[src/rtl/adc_seq_pkg.sv]
// Shared types for the modular-ADC sequencer.
// When ADC_SEQ_TSTAMP_EN is defined, buffered samples carry a 16-bit timestamp.
package adc_seq_pkg;
    localparam int CH_W   = 5;
    localparam int DATA_W = 12;
    localparam int TS_W   = 16;

    typedef logic [CH_W-1:0]   chan_t;
    typedef logic [DATA_W-1:0] sample_t;

    typedef struct packed {
        chan_t chan;
        logic  first;
        logic  last;
    } exp_t;

    typedef struct packed {
`ifdef ADC_SEQ_TSTAMP_EN
        logic [TS_W-1:0] tstamp;
`endif
        chan_t   chan;
        logic    first;
        logic    last;
        sample_t data;
    } smp_t;

    typedef enum logic [1:0] {IDLE, RUN, DRAIN} state_e;
endpackage

[src/rtl/adc_seq_fifo.sv]
// Synchronous first-word-fall-through FIFO with occupancy count.
// Used both as the in-flight expect queue and as the sample buffer.
module adc_seq_fifo #(
    parameter int WIDTH = 8,
    parameter int DEPTH = 4,
    localparam int AW = (DEPTH > 1) ? $clog2(DEPTH) : 1,
    localparam int CW = $clog2(DEPTH) + 1
) (
    input  logic             clk,
    input  logic             reset,
    input  logic             push,
    input  logic [WIDTH-1:0] push_data,
    input  logic             pop,
    output logic             rd_valid,
    output logic [WIDTH-1:0] rd_data,
    output logic [CW-1:0]    count
);
    logic [WIDTH-1:0] mem [DEPTH];
    logic [AW-1:0]    wr_ptr;
    logic [AW-1:0]    rd_ptr;
    logic             do_push;
    logic             do_pop;

    function automatic logic [AW-1:0] next_ptr(input logic [AW-1:0] p);
        return (p == AW'(DEPTH - 1)) ? '0 : p + AW'(1);
    endfunction

    assign rd_valid = (count != '0);
    assign do_push  = push && (count != CW'(DEPTH));
    assign do_pop   = pop && rd_valid;
    assign rd_data  = rd_valid ? mem[rd_ptr] : '0;

    // NOTE: registers update with <= so every flop samples pre-edge values.
    always_ff @(posedge clk) begin
        if (reset) begin
            wr_ptr <= '0;
            rd_ptr <= '0;
            count  <= '0;
        end else begin
            if (do_push) wr_ptr <= next_ptr(wr_ptr);
            if (do_pop)  rd_ptr <= next_ptr(rd_ptr);
            case ({do_push, do_pop})
                2'b10:   count <= count + CW'(1);
                2'b01:   count <= count - CW'(1);
                default: ;
            endcase
        end
    end

    // NOTE: storage is not reset; rd_data is masked while empty so no stale word escapes.
    always_ff @(posedge clk) begin
        if (do_push) mem[wr_ptr] <= push_data;
    end
endmodule

[src/rtl/adc_seq_ctrl.sv]
// Command/response sequencer for the modular ADC with credit-limited issue and sample buffering.
// Define ADC_SEQ_TSTAMP_EN to add the sample_tstamp output.
module adc_seq_ctrl
    import adc_seq_pkg::*;
#(
    parameter int                     NUM_CH     = 4,
    parameter logic [NUM_CH*CH_W-1:0] CH_LIST    = {5'd3, 5'd2, 5'd1, 5'd0},
    parameter int                     MAX_OUTST  = 4,
    parameter int                     FIFO_DEPTH = 16
) (
    input  logic        clk_clk,
    input  logic        reset_reset,
    input  logic        start,
    input  logic        stop,
    input  logic [15:0] burst_len,
    output logic        busy,
    output logic        command_valid,
    output logic [4:0]  command_channel,
    output logic        command_startofpacket,
    output logic        command_endofpacket,
    input  logic        command_ready,
    input  logic        response_valid,
    input  logic [4:0]  response_channel,
    input  logic [11:0] response_data,
    input  logic        response_startofpacket,
    input  logic        response_endofpacket,
    output logic        sample_valid,
    input  logic        sample_ready,
    output logic [11:0] sample_data,
    output logic [4:0]  sample_channel,
    output logic        sample_first,
    output logic        sample_last,
`ifdef ADC_SEQ_TSTAMP_EN
    output logic [15:0] sample_tstamp,
`endif
    output logic        err_chan_mismatch,
    output logic        err_unexpected
);
    localparam int IDX_W = (NUM_CH > 1) ? $clog2(NUM_CH) : 1;
    localparam int OW    = $clog2(MAX_OUTST) + 1;
    localparam int FW    = $clog2(FIFO_DEPTH) + 1;
    localparam int SW    = FW + 1;

    state_e           state, state_next;
    logic [IDX_W-1:0] ch_idx;
    logic [15:0]      frame_cnt, burst_len_q;
    logic             stop_lat, err_chan_q, err_unexp_q;
    logic [OW-1:0]    outst;
    logic [FW-1:0]    fifo_count;
    logic [SW-1:0]    credit_used;
    logic             exp_valid, credit_ok, is_eop, end_burst;
    logic             accept, rsp_ok, start_ok;
    chan_t            cur_chan;
    exp_t             exp_head, exp_push;
    smp_t             smp_head, smp_push;
    logic             unused_ok;

    assign unused_ok   = &{1'b0, response_startofpacket, response_endofpacket};

    // Every issued command reserves a sample slot, so responses can never overflow the buffer.
    assign credit_used = SW'(fifo_count) + SW'(outst);
    assign credit_ok   = (outst < OW'(MAX_OUTST)) && (credit_used < SW'(FIFO_DEPTH));
    assign is_eop      = (ch_idx == IDX_W'(NUM_CH - 1));
    assign end_burst   = stop_lat || stop ||
                         ((burst_len_q != 16'd0) && (frame_cnt == burst_len_q - 16'd1));
    assign cur_chan    = CH_LIST[CH_W*int'(ch_idx) +: CH_W];
    assign start_ok    = (state == IDLE) && start;
    assign accept      = command_valid && command_ready;
    assign rsp_ok      = response_valid && exp_valid;

    always_ff @(posedge clk_clk) begin
        if (reset_reset) state <= IDLE;
        else             state <= state_next;
    end

    // NOTE: defaults first keep this block free of latches.
    always_comb begin
        state_next    = state;
        command_valid = 1'b0;
        case (state)
            IDLE:    if (start) state_next = RUN;
            RUN: begin
                command_valid = credit_ok;
                if (credit_ok && command_ready && is_eop && end_burst) state_next = DRAIN;
            end
            DRAIN:   if (outst == '0) state_next = IDLE;
            default: state_next = IDLE;
        endcase
    end

    always_ff @(posedge clk_clk) begin
        if (reset_reset || start_ok) begin
            ch_idx      <= '0;
            frame_cnt   <= '0;
            burst_len_q <= reset_reset ? 16'd0 : burst_len;
            stop_lat    <= 1'b0;
            err_chan_q  <= 1'b0;
            err_unexp_q <= 1'b0;
        end else begin
            if (accept) begin
                ch_idx <= is_eop ? '0 : ch_idx + IDX_W'(1);
                if (is_eop) frame_cnt <= frame_cnt + 16'd1;
            end
            if (state == RUN && stop) stop_lat <= 1'b1;
            if (rsp_ok && (response_channel != exp_head.chan)) err_chan_q <= 1'b1;
            if (response_valid && !exp_valid) err_unexp_q <= 1'b1;
        end
    end

`ifdef ADC_SEQ_TSTAMP_EN
    logic [TS_W-1:0] tstamp_q;

    always_ff @(posedge clk_clk) begin
        if (reset_reset || start_ok) tstamp_q <= '0;
        else                         tstamp_q <= tstamp_q + TS_W'(1);
    end

    assign sample_tstamp = smp_head.tstamp;
`endif

    assign exp_push = '{chan: cur_chan, first: (ch_idx == '0), last: is_eop};

    always_comb begin
        smp_push       = '0;
        smp_push.chan  = response_channel;
        smp_push.first = exp_head.first;
        smp_push.last  = exp_head.last;
        smp_push.data  = response_data;
`ifdef ADC_SEQ_TSTAMP_EN
        smp_push.tstamp = tstamp_q;
`endif
    end

    adc_seq_fifo #(.WIDTH($bits(exp_t)), .DEPTH(MAX_OUTST)) u_expect (
        .clk       (clk_clk),
        .reset     (reset_reset),
        .push      (accept),
        .push_data (exp_push),
        .pop       (rsp_ok),
        .rd_valid  (exp_valid),
        .rd_data   (exp_head),
        .count     (outst)
    );

    adc_seq_fifo #(.WIDTH($bits(smp_t)), .DEPTH(FIFO_DEPTH)) u_samples (
        .clk       (clk_clk),
        .reset     (reset_reset),
        .push      (rsp_ok),
        .push_data (smp_push),
        .pop       (sample_ready),
        .rd_valid  (sample_valid),
        .rd_data   (smp_head),
        .count     (fifo_count)
    );

    assign busy                  = (state != IDLE);
    assign command_channel       = command_valid ? cur_chan : '0;
    assign command_startofpacket = command_valid && (ch_idx == '0);
    assign command_endofpacket   = command_valid && is_eop;
    assign sample_data           = smp_head.data;
    assign sample_channel        = smp_head.chan;
    assign sample_first          = smp_head.first;
    assign sample_last           = smp_head.last;
    assign err_chan_mismatch     = err_chan_q;
    assign err_unexpected        = err_unexp_q;
endmodule

[config.mk]
export PLATFORM = ihp-sg13g2
export DESIGN_NAME = adc_seq_ctrl
export DESIGN_NICKNAME = d
export VERILOG_FILES = /design/src/rtl/adc_seq_pkg.sv /design/src/rtl/adc_seq_fifo.sv /design/src/rtl/adc_seq_ctrl.sv
export SDC_FILE = /design/constraint.sdc
export NUM_CORES = 1
export LEC_CHECK = 0
export CORE_UTILIZATION = 40
export CTS_CLUSTER_SIZE = 7
export DETAILED_ROUTE_END_ITERATION = 8
export DONT_BUFFER_PORTS = 1
export GPL_ROUTABILITY_DRIVEN = 0
export GPL_TIMING_DRIVEN = 0
export PLACE_DENSITY = 0.63
export SKIP_CTS_REPAIR_TIMING = 1
export SLEW_MARGIN = 10
export SYNTH_ARGS = -nofsm -noshare
export SYNTH_HDL_FRONTEND = slang
export SYNTH_SLANG_ARGS = --single-unit
[constraint.sdc]
create_clock -name clk_clk -period 1.43 [get_ports clk_clk]
set_input_delay 0.286 -clock clk_clk [delete_from_list [all_inputs] [get_ports clk_clk]]
set_output_delay 0.286 -clock clk_clk [all_outputs]
set_load 0.005 [all_outputs]
==> flow_summary.html, run 1 <==
<table>
<tr><th>Metric</th><th>Value</th></tr>
<tr><th colspan="2">Power</th></tr>
<tr><td>Portion of total power attributed to combinational logic</td><td>12.9%</td></tr>
<tr><td>Part of the total power dissipated in sequential elements</td><td>53.3%</td></tr>
<tr><td>Power share of the clock group</td><td>33.7%</td></tr>
<tr><td>Net switching power figure</td><td>0.00512 W</td></tr>
<tr><td>IR Drop Worst-Case VDD</td><td>13.3 mV</td></tr>
<tr><td>Pwr dens</td><td>between 600 and 700 nW/um2</td></tr>
<tr><td>Leakage component of the power</td><td>2990 nW</td></tr>
<tr><td>Total power consumption of the routed design</td><td>0.0295 W</td></tr>
<tr><td>Cell internal pwr</td><td>0.0243 W</td></tr>
<tr><td>Sw Ratio</td><td>17.4%</td></tr>
<tr><th colspan="2">Clocking</th></tr>
<tr><td>Master cell of the clock root buffer</td><td>sg13g2_buf_16</td></tr>
<tr><td>Number of buffers on the longest clock path</td><td>3</td></tr>
<tr><td>H-tree levels</td><td>3</td></tr>
<tr><td>TritonCTS clock tree</td><td>done</td></tr>
<tr><td>Number of clock buffers inserted by TritonCTS</td><td>64</td></tr>
<tr><td>Insertion delay of the later-clocked pin in the worst-skew pair</td><td>0.29 ns</td></tr>
<tr><td>Clk sinks</td><td>385</td></tr>
<tr><td>Clk slew on worst S/H paths</td><td>0.02 ns</td></tr>
<tr><th colspan="2">Layout</th></tr>
<tr><td>Fill count</td><td>roughly 4,500</td></tr>
<tr><td>Commonest non-fill, non-tap cells in the layout</td><td>sg13g2_tiehi, sg13g2_dfrbpq_1, sg13g2_mux2_1</td></tr>
<tr><td>Most common cell after layout, fill and taps aside</td><td>sg13g2_tiehi</td></tr>
<tr><td>Syn-to-layout area delta</td><td>24.4%</td></tr>
<tr><td>Area used by sequential logic in the layout</td><td>18,900 um2</td></tr>
<tr><td>Fraction of layout instances using a drive strength above 1</td><td>14.8%</td></tr>
<tr><td>Cell area after layout</td><td>around 43,000 um2</td></tr>
<tr><td>Multi-input gate area in the final layout</td><td>12,900 um2</td></tr>
<tr><td>Inserted Diodes</td><td>0</td></tr>
<tr><td>Number of nets in the layout</td><td>1,986</td></tr>
<tr><th colspan="2">Detailed routing</th></tr>
<tr><td>Post-detailed-routing wire length</td><td>68.6 mm</td></tr>
<tr><td>Metal4 routed wirelength</td><td>446 um</td></tr>
<tr><td>Number of vias per cell</td><td>slightly below 6</td></tr>
<tr><td>Pre-Repair DR Iteration Count</td><td>4</td></tr>
<tr><td>Remaining number of nets flagged by the antenna check after routing</td><td>0</td></tr>
<tr><td>Metal2 Wirelength</td><td>36.5 mm</td></tr>
<tr><td>Count of vias placed by the detailed router</td><td>11,300</td></tr>
<tr><td>Metal3 layer wire length in the routed design</td><td>31.7 mm</td></tr>
<tr><td>First DRT Iteration DRCs</td><td>roughly 450</td></tr>
<tr><td>Number of remaining DRC errors</td><td>0</td></tr>
<tr><td>Routed length per placed instance</td><td>35.3 um</td></tr>
<tr><th colspan="2">Floorplan</th></tr>
<tr><td>Die area</td><td>108,000 um2</td></tr>
<tr><td>Area inside the core boundary</td><td>85,100 um2</td></tr>
<tr><td>Site Rows</td><td>between 70 and 80</td></tr>
<tr><td>Initial Util</td><td>roughly two fifths</td></tr>
<tr><td>DIE HEIGHT</td><td>328 um</td></tr>
<tr><td>Chip Width</td><td>328 um</td></tr>
<tr><td>Number of well-tap cells placed</td><td>0</td></tr>
<tr><td>Top-level I/O count</td><td>73</td></tr>
<tr><th colspan="2">STA</th></tr>
<tr><td>Measured slew at the worst slew-check pin</td><td>between 0.3 and 0.4 ns</td></tr>
<tr><td>Fin crit period</td><td>~1.7 ns</td></tr>
<tr><td>F_max</td><td>585 MHz</td></tr>
<tr><td>Period Utilization, post-route</td><td>120%</td></tr>
<tr><td>Number of pins with negative max-slew slack in the final report</td><td>0</td></tr>
<tr><td>Number of endpoints with negative hold slack in the final report</td><td>0</td></tr>
<tr><td>Max-fanout violation count</td><td>0</td></tr>
<tr><td>Worst slack on hold paths</td><td>0.124 ns</td></tr>
<tr><td>Final critical-path setup slack</td><td>-0.280 ns</td></tr>
<tr><td>Accumulated negative setup slack</td><td>-21.39 ns</td></tr>
<tr><td>Setup repair after global routing missed its margin</td><td>true</td></tr>
<tr><td>Final Skew</td><td>between 0.01 and 0.015 ns</td></tr>
<tr><td>Max-slew headroom at the worst pin</td><td>around 85%</td></tr>
<tr><td>Number of setup violations in the final report</td><td>256</td></tr>
<tr><th colspan="2">Global route</th></tr>
<tr><td>Global-route wire length before repair</td><td>98.7 mm</td></tr>
<tr><td>Global routing usage summed across all routing layers</td><td>8.25%</td></tr>
<tr><td>Largest net degree at the start of global routing</td><td>9</td></tr>
<tr><td>Leftover overflow at the end of global routing</td><td>0</td></tr>
<tr><td>Via count of the first global-routing pass</td><td>12,200</td></tr>
<tr><td>Initial antenna violation count</td><td>0</td></tr>
<tr><th colspan="2">Logic synthesis</th></tr>
<tr><td>Synth warn</td><td>1</td></tr>
<tr><td>Flop and latch count out of synthesis</td><td>385</td></tr>
<tr><td>Gate count of the mapped netlist</td><td>about 1,400</td></tr>
<tr><td>Number of distinct standard cells referenced by the synthesized netlist</td><td>between 40 and 50</td></tr>
<tr><td>Mux share of post-synthesis cell area</td><td>a little over a quarter</td></tr>
<tr><td>Post-synthesis compound-gate area fraction</td><td>2.66%</td></tr>
<tr><td>Xor and xnor area share after synthesis</td><td>1.99%</td></tr>
<tr><td>Netlist Area Pre-Place</td><td>34,300 um2</td></tr>
<tr><td>Share of the synthesized area in the top cell type</td><td>55.0%</td></tr>
<tr><td>Simple-gate share of the synthesized area</td><td>6.42%</td></tr>
<tr><td>Avg Inst Size Synth</td><td>25.0 um2</td></tr>
<tr><td>Top_reg_cell synth</td><td>sg13g2_dfrbpq_1</td></tr>
<tr><td>Top cells by area, synth</td><td>sg13g2_dfrbpq_1, sg13g2_mux2_1, sg13g2_mux4_1</td></tr>
<tr><td>Share of synthesized area occupied by flip-flops and latches</td><td>55.0%</td></tr>
<tr><td>Main combinational cell family by area after synthesis</td><td>multiplexers</td></tr>
<tr><td>Cell type contributing the most total cell area after synthesis</td><td>sg13g2_dfrbpq_1</td></tr>
<tr><th colspan="2">Run status</th></tr>
<tr><td>Failing checks</td><td>setup timing</td></tr>
<tr><td>Outcome</td><td>finished, violations left</td></tr>
<tr><th colspan="2">Critical path</th></tr>
<tr><td>Required time of the critical path</td><td>1.14 ns</td></tr>
<tr><td>Crit start category</td><td>flop</td></tr>
<tr><td>Kind of critical path</td><td>flop to output port</td></tr>
<tr><td>Data arrival time at the worst-slack endpoint</td><td>between 1 and 1.5 ns</td></tr>
<tr><td>CP max FO</td><td>8</td></tr>
<tr><td>Kind of capture point of the worst setup path</td><td>output port</td></tr>
<tr><th colspan="2">Placed design</th></tr>
<tr><td>DPL Wire Length</td><td>50.8 mm</td></tr>
<tr><td>Number of buffer cells added on primary ports</td><td>0</td></tr>
<tr><td>Post-placement cell area</td><td>37,700 um2</td></tr>
<tr><th colspan="2">Run</th></tr>
<tr><td>Number of max-cap violations</td><td>0</td></tr>
<tr><th colspan="2">Min path</th></tr>
<tr><td>Hold WC Path Type</td><td>primary input to flop</td></tr>
</table>
worst paths after layout:
kind | startpoint | endpoint | slack (ns) | cells past startpoint
max | flop | sample_data[10] | -0.28 | 8
min | burst_len[5] | burst_len_q[5] | 0.12 | 2
max reg2reg | burst_len_q[1] | state[1] | -0.22 | 9
min reg2reg | u_samples.mem[14][12] | u_samples.mem[14][12] | 0.28 | 2
final cells by class:
class / count / area share [%]
tie: 388 / 6.60
inverter: 29 / 0.404
buffer: 170 / 6.31
sequential: 385 / 44.2
multi-input combinational: 778 / 30.2
clock buffer: 65 / 6.91
timing repair buffer: 128 / 5.32
power by group through the flow:
stage / combinational (W) / sequential (W) / clock, W
floorplan: 0.00241 / 0.0157 / 0
global placement: 0.00309 / 0.0158 / 0
detailed placement: 0.00322 / 0.0158 / 0
CTS: 0.00323 / 0.0157 / 0.0100
global route: 0.00411 / 0.0158 / 0.0104
finish: 0.00381 / 0.0157 / 0.00993
synthesized netlist by cell type (4+ instances only):
master,n
sg13g2_buf_1,73
sg13g2_nand3_1,18
sg13g2_a21o_1,4
sg13g2_xnor2_1,27
sg13g2_xor2_1,20
sg13g2_a22oi_1,18
sg13g2_inv_1,28
sg13g2_nand2_2,4
sg13g2_dlygate4sd2_1,5
sg13g2_o21ai_1,42
sg13g2_dfrbpq_1,385
sg13g2_nor3_2,5
sg13g2_nor2_2,4
sg13g2_mux2_1,299
sg13g2_buf_8,45
sg13g2_nor3_1,13
sg13g2_or2_1,4
sg13g2_buf_2,35
sg13g2_nor4_2,4
sg13g2_a21oi_1,22
sg13g2_buf_4,18
sg13g2_mux4_1,94
sg13g2_nor2_1,60
sg13g2_nand2_1,64
sg13g2_buf_16,5
sg13g2_and2_1,10
sg13g2_nand4_1,7
sg13g2_a221oi_1,6
sg13g2_nand2b_1,4
sg13g2_or3_1,4
sg13g2_nor2b_1,28
metal layers:
metal	track usage, %	share of wire (%)	vias to the layer above
Metal5	0	0.0029	-
Metal3	14.1	46	66
Metal1	-	-	6012
Metal2	19.3	53	5182
Metal4	0.0277	0.65	2
worst max-delay path: stages, from the launching register on:
cell and delay, ns:
sg13g2_dfrbpq_2 0.22, sg13g2_buf_8 0.10, sg13g2_buf_16 0.07, sg13g2_buf_16 0.07, sg13g2_buf_16 0.08, sg13g2_buf_1 0.09, sg13g2_mux4_1 0.23, sg13g2_mux4_1 0.19
sg13g2_nor2b_1 0.09
cells by family (layout without fill, tap and decap cells):
family          after synthesis  in the layout
buf+inv                     210            392
compound gates               92             92
xor+xnor                     47             47
flops                       385            385
other cells                   2            388
simple gates                246            246
mux                         393            393
registers in the layout, indices dropped and copies added, names as in the netlist, 3 cells and up, named ones only:
| name | cells |
|---|---|
| frame_cnt | 16 |
| u_expect.mem | 16 |
| u_samples.mem | 304 |
| u_samples.count | 5 |
| u_samples.wr_ptr | 4 |
| u_samples.rd_ptr | 4 |
| u_expect.count | 3 |
| burst_len_q | 16 |
stage by stage:
stage          setup WS [ns]  std cells  util (%)
6_report              -0.280       1943      50.2
5_1_grt               -0.415       1943      50.2
4_1_cts                -1.45       1910      47.8
3_5_place_dp           -1.11       1845      44.4
3_3_place_gp          -0.518       1761      43.6
2_1_floorplan      -0.000467       1761         -
No activity file was read; power rests on OpenSTA's default activity.
==> run 2, diff against run 1 <==
--- a/config.mk
+++ b/config.mk
@@ -5,6 +5,7 @@
 export SDC_FILE = /design/constraint.sdc
 export NUM_CORES = 1
 export LEC_CHECK = 0
+export ABC_AREA = 1
 export CORE_UTILIZATION = 40
 export CTS_CLUSTER_SIZE = 7
 export DETAILED_ROUTE_END_ITERATION = 8
==> run 2 against run 1 <==
  * The run still ends with setup timing unresolved
  * Flip-flop and latch count unchanged
  * Via count up 59%
  * Combinational power up 92%
  * Clock skew down 0.0012 ns
  * Synthesized area down 0.29%
  * Clock power up 0.6%
  * Final cell count up 50%
  * Synthesized cell count up 61%
  * Wire length up 40%
  * Die area down 0.26%
  * Critical endpoint is now state[0]
  * First-iteration DRC count rose to 2.8 times the previous value
==> flow_summary.html, run 2 <==
<table>
<tr><th>Metric</th><th>Value</th></tr>
<tr><th colspan="2">Min path</th></tr>
<tr><td>Number of stages on the worst hold path</td><td>2 (unchanged)</td></tr>
<tr><td>Endpoint of the worst hold-timing path</td><td>burst_len_q[7]</td></tr>
<tr><td>Launch point of the worst hold path</td><td>burst_len[7]</td></tr>
<tr><td>Hold WC Path Type</td><td>primary input to flop</td></tr>
<tr><th colspan="2">Power</th></tr>
<tr><td>Pwr dens</td><td>735 nW/um2 (+6.6%)</td></tr>
<tr><td>IR Drop Worst-Case VDD</td><td>18.6 mV (+40%)</td></tr>
<tr><td>Sw Ratio</td><td>24.2% (+6.8 points)</td></tr>
<tr><td>Total power consumption of the routed design</td><td>0.0339 W (+15%)</td></tr>
<tr><td>Portion of total power attributed to combinational logic</td><td>21.6% (+8.7 points)</td></tr>
<tr><td>Cell internal pwr</td><td>0.0257 W (+5.5%)</td></tr>
<tr><td>Part of the total power dissipated in sequential elements</td><td>48.9% (-4.4 points)</td></tr>
<tr><td>Leakage component of the power</td><td>2700 nW (-9.7%)</td></tr>
<tr><td>Net switching power figure</td><td>0.00821 W (+60%)</td></tr>
<tr><td>Power share of the clock group</td><td>29.5% (-4.2 points)</td></tr>
<tr><th colspan="2">Floorplan</th></tr>
<tr><td>Top-level I/O count</td><td>73 (unchanged)</td></tr>
<tr><td>Chip Width</td><td>327 um (-0.13%)</td></tr>
<tr><td>Area inside the core boundary</td><td>83,800 um2 (-1.5%)</td></tr>
<tr><td>Site Rows</td><td>76 (-1.3%)</td></tr>
<tr><td>Die area</td><td>107,000 um2 (-0.26%)</td></tr>
<tr><td>Initial Util</td><td>40.8% (+0.48 points)</td></tr>
<tr><td>DIE HEIGHT</td><td>327 um (-0.13%)</td></tr>
<tr><td>Number of well-tap cells placed</td><td>0 (unchanged)</td></tr>
<tr><th colspan="2">Placed design</th></tr>
<tr><td>Worst Setup Slack post-DPL</td><td>-0.974 ns (+0.134 ns)</td></tr>
<tr><td>Number of buffer cells added on primary ports</td><td>0 (unchanged)</td></tr>
<tr><td>Post-placement cell area</td><td>38,100 um2 (+1.0%)</td></tr>
<tr><td>DPL Wire Length</td><td>72.5 mm (+43%)</td></tr>
<tr><th colspan="2">STA</th></tr>
<tr><td>Period Utilization, post-route</td><td>134% (+15 points)</td></tr>
<tr><td>Max-slew headroom at the worst pin</td><td>84.5% (-0.24 points)</td></tr>
<tr><td>Final Skew</td><td>0.00968 ns (-0.00119 ns)</td></tr>
<tr><td>Measured slew at the worst slew-check pin</td><td>0.389 ns (+0.00612 ns)</td></tr>
<tr><td>Final critical-path setup slack</td><td>-0.488 ns (-0.207 ns)</td></tr>
<tr><td>Setup repair after global routing missed its margin</td><td>true</td></tr>
<tr><td>Number of setup violations in the final report</td><td>239 (-6.6%)</td></tr>
<tr><td>F_max</td><td>521 MHz (-11%)</td></tr>
<tr><td>Number of pins with negative max-slew slack in the final report</td><td>0 (unchanged)</td></tr>
<tr><td>Fin crit period</td><td>1.92 ns (+0.207 ns)</td></tr>
<tr><td>Number of endpoints with negative hold slack in the final report</td><td>0 (unchanged)</td></tr>
<tr><td>Max-fanout violation count</td><td>0 (unchanged)</td></tr>
<tr><th colspan="2">Global route</th></tr>
<tr><td>Largest net degree at the start of global routing</td><td>9 (unchanged)</td></tr>
<tr><td>Global routing usage summed across all routing layers</td><td>11.0% (+2.7 points)</td></tr>
<tr><td>Via count of the first global-routing pass</td><td>16,700 (+38%)</td></tr>
<tr><td>Leftover overflow at the end of global routing</td><td>0 (unchanged)</td></tr>
<tr><td>Global-route wire length before repair</td><td>131 mm (+33%)</td></tr>
<tr><td>Initial antenna violation count</td><td>0 (unchanged)</td></tr>
<tr><th colspan="2">Detailed routing</th></tr>
<tr><td>Pre-Repair DR Iteration Count</td><td>4 (unchanged)</td></tr>
<tr><td>First DRT Iteration DRCs</td><td>1,236 (+180%)</td></tr>
<tr><td>Routed length per placed instance</td><td>33.0 um (-6.5%)</td></tr>
<tr><td>Number of vias per cell</td><td>6.14 (+6.0%)</td></tr>
<tr><td>Post-detailed-routing wire length</td><td>96.2 mm (+40%)</td></tr>
<tr><td>Number of remaining DRC errors</td><td>0 (unchanged)</td></tr>
<tr><td>Count of vias placed by the detailed router</td><td>17,900 (+59%)</td></tr>
<tr><td>Remaining number of nets flagged by the antenna check after routing</td><td>0 (unchanged)</td></tr>
<tr><th colspan="2">Critical path</th></tr>
<tr><td>Start point of the critical path</td><td>burst_len_q[1]</td></tr>
<tr><td>Chain of cells forming the critical path</td><td>nor2_2, nand4_1, buf_2, nor3_2, nand4_1, buf_4, nor3_2, nand3_1, buf_2, nand2_2, nand3_1, nand2_1, nor2_2, nand3_1, nand2_2, nand2_2, nand2_2, nand2b_2</td></tr>
<tr><td>Launching point of the worst reg2reg path</td><td>burst_len_q[1]</td></tr>
<tr><td>Crit start category</td><td>flop</td></tr>
<tr><td>Data arrival time at the worst-slack endpoint</td><td>2.08 ns (+0.66 ns)</td></tr>
<tr><td>Kind of capture point of the worst setup path</td><td>flop</td></tr>
<tr><td>Required time of the critical path</td><td>1.59 ns (+0.45 ns)</td></tr>
<tr><td>Total stage count of the critical path</td><td>18 (+10)</td></tr>
<tr><td>Cell depth of the worst flop-to-flop path</td><td>18 (+9)</td></tr>
<tr><td>Stage delay of the slowest cell on the critical path</td><td>0.20 ns (-0.03 ns)</td></tr>
<tr><td>R2r setup slk</td><td>-0.49 ns (-0.27 ns)</td></tr>
<tr><td>Kind of critical path</td><td>flop to flop</td></tr>
<tr><td>Buffers and inverters on the worst path</td><td>3 (-2)</td></tr>
<tr><td>Most frequent cell on the critical path</td><td>sg13g2_nand2_2</td></tr>
<tr><td>Capture instance of the worst register-to-register path</td><td>state[0]</td></tr>
<tr><td>CP max FO</td><td>5 (-3)</td></tr>
<tr><td>Highest-delay cell along the critical path</td><td>sg13g2_dfrbpq_2</td></tr>
<tr><td>Family with the most delay on the worst path</td><td>simple AND/OR/NAND/NOR gates</td></tr>
<tr><th colspan="2">Layout</th></tr>
<tr><td>Syn-to-layout area delta</td><td>34.7%</td></tr>
<tr><td>Area used by sequential logic in the layout</td><td>18,900 um2 (unchanged)</td></tr>
<tr><td>Register with the most flip-flops</td><td>u_samples.mem</td></tr>
<tr><td>Cell area after layout</td><td>46,100 um2 (+8.0%)</td></tr>
<tr><td>Number of flip-flops under the largest register name</td><td>304 (unchanged)</td></tr>
<tr><td>Commonest non-fill, non-tap cells in the layout</td><td>sg13g2_o21ai_1, sg13g2_tiehi, sg13g2_dfrbpq_1</td></tr>
<tr><td>Inserted Diodes</td><td>0 (unchanged)</td></tr>
<tr><td>Multi-input gate area in the final layout</td><td>13,000 um2 (+1.1%)</td></tr>
<tr><td>Fill count</td><td>4,493 (+0.45%)</td></tr>
<tr><td>Fraction of layout instances using a drive strength above 1</td><td>15.9% (+1.1 points)</td></tr>
<tr><td>Most common cell after layout, fill and taps aside</td><td>sg13g2_o21ai_1</td></tr>
<tr><td>Number of nets in the layout</td><td>2,958 (+49%)</td></tr>
<tr><th colspan="2">Clocking</th></tr>
<tr><td>H-tree levels</td><td>3 (unchanged)</td></tr>
<tr><td>TritonCTS clock tree</td><td>done</td></tr>
<tr><td>Number of clock buffers inserted by TritonCTS</td><td>64 (unchanged)</td></tr>
<tr><td>Insertion delay of the later-clocked pin in the worst-skew pair</td><td>0.29 ns (about the same)</td></tr>
<tr><td>Clk sinks</td><td>385 (unchanged)</td></tr>
<tr><td>Clk slew on worst S/H paths</td><td>0.02 ns (about the same)</td></tr>
<tr><td>Master cell of the clock root buffer</td><td>sg13g2_buf_16</td></tr>
<tr><td>Number of buffers on the longest clock path</td><td>3 (unchanged)</td></tr>
<tr><th colspan="2">Logic synthesis</th></tr>
<tr><td>Top cells by area, synth</td><td>sg13g2_dfrbpq_1, sg13g2_o21ai_1, sg13g2_nand2_1</td></tr>
<tr><td>Netlist Area Pre-Place</td><td>34,200 um2 (-0.29%)</td></tr>
<tr><td>Number of distinct standard cells referenced by the synthesized netlist</td><td>31 (-24%)</td></tr>
<tr><td>Gate count of the mapped netlist</td><td>2,208 (+61%)</td></tr>
<tr><td>Share of synthesized area occupied by flip-flops and latches</td><td>55.1% (+0.16 points)</td></tr>
<tr><td>Synth warn</td><td>1 (unchanged)</td></tr>
<tr><td>Dominant cell by count in the synthesized netlist</td><td>sg13g2_o21ai_1</td></tr>
<tr><td>Most used standard cells in the synthesized netlist</td><td>sg13g2_o21ai_1, sg13g2_dfrbpq_1, sg13g2_nand2_1</td></tr>
<tr><td>Avg Inst Size Synth</td><td>15.5 um2 (-38%)</td></tr>
<tr><td>Share of the synthesized area in the top cell type</td><td>55.1% (+0.16 points)</td></tr>
<tr><td>Flop and latch count out of synthesis</td><td>385 (unchanged)</td></tr>
<tr><td>Cell type contributing the most total cell area after synthesis</td><td>sg13g2_dfrbpq_1</td></tr>
<tr><td>Top_reg_cell synth</td><td>sg13g2_dfrbpq_1</td></tr>
<tr><th colspan="2">Run status</th></tr>
<tr><td>Outcome</td><td>finished, violations left</td></tr>
<tr><td>Failing checks</td><td>setup timing</td></tr>
<tr><th colspan="2">Run</th></tr>
<tr><td>Number of max-cap violations</td><td>0 (unchanged)</td></tr>
</table>
==> run 2: changes by cell type after synthesis, sizes merged, moves of 16 or more <==
| cell | before | now |
|---|---|---|
| mux2 | 299 | 21 |
| xor2 | 20 | 1 |
| mux4 | 94 | 0 |
| a21oi | 22 | 217 |
| nand2 | 68 | 394 |
| a22oi | 18 | 2 |
| inv | 29 | 216 |
| nor2 | 64 | 93 |
| buf | 176 | 193 |
| a21o | 4 | 51 |
| nor2b | 28 | 9 |
| nor3 | 18 | 34 |
| o21ai | 42 | 468 |
| nand3 | 18 | 71 |
==> run 2: cell type report <==
class,count,area share (%)
tie cells,388,6.11
clock buffers,65,6.40
flip-flops and latches,385,41.0
repair buffers,275,9.68
plain buffers,174,5.92
inverters,216,2.60
multi-input cells,1412,28.3
==> run 2: power groups by stage <==
stage / registers, W / logic (W) / clock network (W)
floorplan: 0.0165 / 0.00351 / 0
global placement: 0.0165 / 0.00527 / 0
detailed placement: 0.0166 / 0.00566 / 0
CTS: 0.0165 / 0.00570 / 0.00999
global route: 0.0166 / 0.00792 / 0.0104
finish: 0.0166 / 0.00732 / 0.00999
==> run 2: cell families (layout without fill, tap and decap cells) <==
group | after synthesis | count (layout) | share of synthesized area [%]
xor+xnor | 21 | 21 | 0.891
simple gates | 625 | 625 | 14.3
mux | 21 | 21 | 1.11
flops | 385 | 385 | 55.1
buf+inv | 409 | 730 | 8.04
other cells | 2 | 388 | 0.0424
compound gates | 745 | 745 | 20.5
==> run 2: stage by stage <==
| step | hold slack (ns) | std cells | setup TNS (ns) | utilization (%) |
|---|---|---|---|---|
| 3_3_place_gp | 0.272 | 2594 | -130.45 | 44.2 |
| 4_1_cts | 0.0518 | 2812 | -209.95 | 49.0 |
| 3_5_place_dp | 0.281 | 2747 | -208.44 | 45.5 |
| 2_1_floorplan | 0.257 | 2594 | -1.17 | - |
| 5_1_grt | 0.0548 | 2915 | -62.54 | 54.9 |
| 6_report | 0.103 | 2915 | -30.86 | 54.9 |
==> run 2: per-layer routing <==
metal	up-vias	global-route usage [%]	wire (um)
Metal4	10	1.09	8310
Metal3	920	17.8	41600
Metal2	8336	25.7	46200
Metal5	-	0	130
Metal1	8640	-	-
==> run 2: how the worst max path moves through the flow <==
stage                          end  slack [ns]
finish                    state[0]       -0.49
global route              state[0]       -0.65
CTS                 sample_data[0]       -1.33
detailed placement  sample_data[0]       -0.97
global placement    sample_data[2]       -0.74
floorplan            frame_cnt[11]       -0.24
==> run 3, diff against run 2 <==
--- a/config.mk
+++ b/config.mk
@@ -12,7 +12,6 @@
 export DONT_BUFFER_PORTS = 1
 export GPL_ROUTABILITY_DRIVEN = 0
 export GPL_TIMING_DRIVEN = 0
-export PLACE_DENSITY = 0.63
 export SKIP_CTS_REPAIR_TIMING = 1
 export SLEW_MARGIN = 10
 export SYNTH_ARGS = -nofsm -noshare
==> run 3 against run 2 <==
  * The run still ends with setup timing unresolved
  * Clock skew rose by 0.0040 ns
  * Non-clock buffer count rose by 43
  * Final cell count rose by 1.5%
  * Sequential share of layout area fell by 2.4 points
  * Critical path type unchanged
  * Critical endpoint is now u_samples.count[4]
  * Via count rose by 3.4%
  * Wire length rose by 5.3%
  * Worst setup slack got worse by 0.064 ns
==> flow_summary.html, run 3 (synthesized netlist as in run 2, its figures left out) <==
<table>
<tr><th>Metric</th><th>Value</th></tr>
<tr><th colspan="2">Critical path</th></tr>
<tr><td>Highest-delay cell along the critical path</td><td>sg13g2_dfrbpq_1</td></tr>
<tr><td>Most frequent cell on the critical path</td><td>sg13g2_buf_1</td></tr>
<tr><td>Crit start category</td><td>flop</td></tr>
<tr><td>Data arrival time at the worst-slack endpoint</td><td>2.14 ns (+0.06 ns)</td></tr>
<tr><td>Family with the most delay on the worst path</td><td>buffers and inverters</td></tr>
<tr><td>Kind of critical path</td><td>flop to flop</td></tr>
<tr><td>Buffers and inverters on the worst path</td><td>19 (+16)</td></tr>
<tr><td>Required time of the critical path</td><td>1.59 ns (about the same)</td></tr>
<tr><td>Kind of capture point of the worst setup path</td><td>flop</td></tr>
<tr><td>Chain of cells forming the critical path</td><td>buf_8, buf_1, buf_1, inv_1, nand3_1, inv_1, buf_1, buf_1, buf_1, buf_1, buf_1, buf_1, buf_1, buf_1, buf_1, buf_1, buf_1, buf_1, buf_1, buf_1, a22oi_1, o21ai_1, a21oi_1</td></tr>
<tr><td>CP max FO</td><td>5 (unchanged)</td></tr>
<tr><td>Stage delay of the slowest cell on the critical path</td><td>0.18 ns (-0.02 ns)</td></tr>
<tr><th colspan="2">Global route</th></tr>
<tr><td>Via count of the first global-routing pass</td><td>17,000 (+1.3%)</td></tr>
<tr><td>Largest net degree at the start of global routing</td><td>9 (unchanged)</td></tr>
<tr><td>Leftover overflow at the end of global routing</td><td>0 (unchanged)</td></tr>
<tr><td>Initial antenna violation count</td><td>0 (unchanged)</td></tr>
<tr><td>Global-route wire length before repair</td><td>131 mm (about the same)</td></tr>
<tr><td>Global routing usage summed across all routing layers</td><td>10.9% (-0.092 points)</td></tr>
<tr><th colspan="2">STA</th></tr>
<tr><td>Measured slew at the worst slew-check pin</td><td>0.357 ns (-0.0322 ns)</td></tr>
<tr><td>Fin crit period</td><td>1.98 ns (+0.0638 ns)</td></tr>
<tr><td>Accumulated negative setup slack</td><td>-100.47 ns (-69.61 ns)</td></tr>
<tr><td>Period Utilization, post-route</td><td>139% (+4.5 points)</td></tr>
<tr><td>Setup repair after global routing missed its margin</td><td>true</td></tr>
<tr><td>Max-slew headroom at the worst pin</td><td>85.8% (+1.3 points)</td></tr>
<tr><td>Number of setup violations in the final report</td><td>357 (+49%)</td></tr>
<tr><td>Number of pins with negative max-slew slack in the final report</td><td>0 (unchanged)</td></tr>
<tr><td>Worst slack on hold paths</td><td>0.102 ns (-0.000446 ns)</td></tr>
<tr><td>Number of endpoints with negative hold slack in the final report</td><td>0 (unchanged)</td></tr>
<tr><td>F_max</td><td>505 MHz (-3.2%)</td></tr>
<tr><td>Final critical-path setup slack</td><td>-0.551 ns (-0.0638 ns)</td></tr>
<tr><td>Max-fanout violation count</td><td>0 (unchanged)</td></tr>
<tr><td>Final Skew</td><td>0.0136 ns (+0.00397 ns)</td></tr>
<tr><th colspan="2">Detailed routing</th></tr>
<tr><td>Metal3 layer wire length in the routed design</td><td>42.9 mm (+3.1%)</td></tr>
<tr><td>Post-detailed-routing wire length</td><td>101 mm (+5.3%)</td></tr>
<tr><td>First DRT Iteration DRCs</td><td>1,399 (+13%)</td></tr>
<tr><td>Metal2 Wirelength</td><td>48.3 mm (+4.4%)</td></tr>
<tr><td>Remaining number of nets flagged by the antenna check after routing</td><td>0 (unchanged)</td></tr>
<tr><td>Number of vias per cell</td><td>6.26 (+1.9%)</td></tr>
<tr><td>Number of remaining DRC errors</td><td>0 (unchanged)</td></tr>
<tr><td>Count of vias placed by the detailed router</td><td>18,500 (+3.4%)</td></tr>
<tr><td>Metal4 routed wirelength</td><td>9.74 mm (+17%)</td></tr>
<tr><td>Pre-Repair DR Iteration Count</td><td>5 (+1)</td></tr>
<tr><td>Routed length per placed instance</td><td>34.3 um (+3.8%)</td></tr>
<tr><th colspan="2">Placed design</th></tr>
<tr><td>Placed Cells incl. Taps</td><td>2,747 (unchanged)</td></tr>
<tr><td>Worst Setup Slack post-DPL</td><td>-0.974 ns (-0.000164 ns)</td></tr>
<tr><td>Number of buffer cells added on primary ports</td><td>0 (unchanged)</td></tr>
<tr><td>DPL Wire Length</td><td>72.0 mm (-0.79%)</td></tr>
<tr><th colspan="2">Floorplan</th></tr>
<tr><td>Die area</td><td>107,000 um2 (unchanged)</td></tr>
<tr><td>Initial Util</td><td>40.8% (unchanged)</td></tr>
<tr><td>Site Rows</td><td>76 (unchanged)</td></tr>
<tr><td>DIE HEIGHT</td><td>327 um (unchanged)</td></tr>
<tr><td>Top-level I/O count</td><td>73 (unchanged)</td></tr>
<tr><td>Chip Width</td><td>327 um (unchanged)</td></tr>
<tr><td>Number of well-tap cells placed</td><td>0 (unchanged)</td></tr>
<tr><td>Area inside the core boundary</td><td>83,800 um2 (unchanged)</td></tr>
<tr><th colspan="2">Layout</th></tr>
<tr><td>Syn-to-layout area delta</td><td>43.1%</td></tr>
<tr><td>Inserted Diodes</td><td>0 (unchanged)</td></tr>
<tr><td>Fill count</td><td>4,084 (-9.1%)</td></tr>
<tr><td>Number of nets in the layout</td><td>3,001 (+1.5%)</td></tr>
<tr><td>Fraction of layout instances using a drive strength above 1</td><td>17.4% (+1.5 points)</td></tr>
<tr><td>Number of flip-flops under the largest register name</td><td>304 (unchanged)</td></tr>
<tr><td>Register with the most flip-flops</td><td>u_samples.mem</td></tr>
<tr><td>Filler-free cell count of the finished design</td><td>2,958 (+1.5%)</td></tr>
<tr><td>Most common cell after layout, fill and taps aside</td><td>sg13g2_o21ai_1</td></tr>
<tr><td>Commonest non-fill, non-tap cells in the layout</td><td>sg13g2_o21ai_1, sg13g2_tiehi, sg13g2_dfrbpq_1</td></tr>
<tr><th colspan="2">Clocking</th></tr>
<tr><td>TritonCTS clock tree</td><td>done</td></tr>
<tr><td>Clk sinks</td><td>385 (unchanged)</td></tr>
<tr><td>Master cell of the clock root buffer</td><td>sg13g2_buf_16</td></tr>
<tr><td>Number of clock buffers inserted by TritonCTS</td><td>64 (unchanged)</td></tr>
<tr><td>Clk slew on worst S/H paths</td><td>0.02 ns (about the same)</td></tr>
<tr><td>Number of buffers on the longest clock path</td><td>3 (unchanged)</td></tr>
<tr><td>H-tree levels</td><td>3 (unchanged)</td></tr>
<tr><td>Insertion delay of the later-clocked pin in the worst-skew pair</td><td>0.29 ns (about the same)</td></tr>
<tr><th colspan="2">Power</th></tr>
<tr><td>Sw Ratio</td><td>24.5% (+0.23 points)</td></tr>
<tr><td>Part of the total power dissipated in sequential elements</td><td>47.7% (-1.2 points)</td></tr>
<tr><td>Cell internal pwr</td><td>0.0262 W (+2.2%)</td></tr>
<tr><td>Power share of the clock group</td><td>28.9% (-0.6 points)</td></tr>
<tr><td>Net switching power figure</td><td>0.00849 W (+3.4%)</td></tr>
<tr><td>IR Drop Worst-Case VDD</td><td>19.5 mV (+5.3%)</td></tr>
<tr><td>Leakage component of the power</td><td>2640 nW (-2.3%)</td></tr>
<tr><td>Pwr dens</td><td>709 nW/um2 (-3.6%)</td></tr>
<tr><td>Portion of total power attributed to combinational logic</td><td>23.4% (+1.8 points)</td></tr>
<tr><th colspan="2">Run status</th></tr>
<tr><td>Outcome</td><td>finished, violations left</td></tr>
<tr><td>Failing checks</td><td>setup timing</td></tr>
<tr><th colspan="2">Min path</th></tr>
<tr><td>Hold WC Path Type</td><td>primary input to flop</td></tr>
<tr><th colspan="2">Run</th></tr>
<tr><td>Number of max-cap violations</td><td>0 (unchanged)</td></tr>
</table>
[run 3: final timing paths]
kind              slack [ns]  cells after the start             endpoint           startpoint
hold / removal          0.10                      2       burst_len_q[7]         burst_len[7]
setup / recovery       -0.55                     23   u_samples.count[4]   u_samples.count[1]
hold reg to reg         0.28                      1  u_samples.rd_ptr[3]  u_samples.rd_ptr[3]
setup reg to reg       -0.55                     23   u_samples.count[4]   u_samples.count[1]
[run 3: power by group through the flow]
stage / Combinational, W / Sequential (W) / Clock, W
after global routing: 0.00874 / 0.0166 / 0.0104
after global placement: 0.00524 / 0.0165 / 0
after detailed placement: 0.00565 / 0.0166 / 0
after floorplan: 0.00351 / 0.0165 / 0
final: 0.00813 / 0.0166 / 0.0100
after CTS: 0.00569 / 0.0165 / 0.00998
[run 3: final cells by class]
| type | count | area (um2) | share of cell area, % |
|---|---|---|---|
| multi-input combinational | 1412 | 13100 | 26.8 |
| clock buffer | 65 | 2950 | 6.02 |
| buffer | 179 | 3830 | 7.83 |
| sequential | 385 | 18900 | 38.5 |
| timing repair buffer | 313 | 6170 | 12.6 |
| tie | 388 | 2820 | 5.75 |
| inverter | 216 | 1200 | 2.46 |
[run 3: worst register-to-register path: cells and delay by family (launching register included)]
family	cells	stage delay, ns
AOI/OAI and AO/OA	3	0.23
DFF	1	0.18
buffers and inverters	19	1.32
and+or+nand+nor	1	0.11
[run 3: through the flow]
step	util [%]	total power (W)	cell area (um2)
after global routing	58.4	0.0358	49000
after global placement	44.2	0.0218	37000
final	58.4	0.0347	49000
after floorplan	-	0.0200	37000
after detailed placement	45.5	0.0222	38100
after CTS	49.0	0.0321	41100
[run 3: routing by layer]
metal | track usage, % | vias to the layer above | share of wire, %
Metal4 | 0.768 | 37 | 9.6
Metal1 | - | 8711 | -
Metal2 | 25.4 | 8646 | 48
Metal3 | 18.0 | 1119 | 42
Metal5 | 0.0576 | - | 0.43
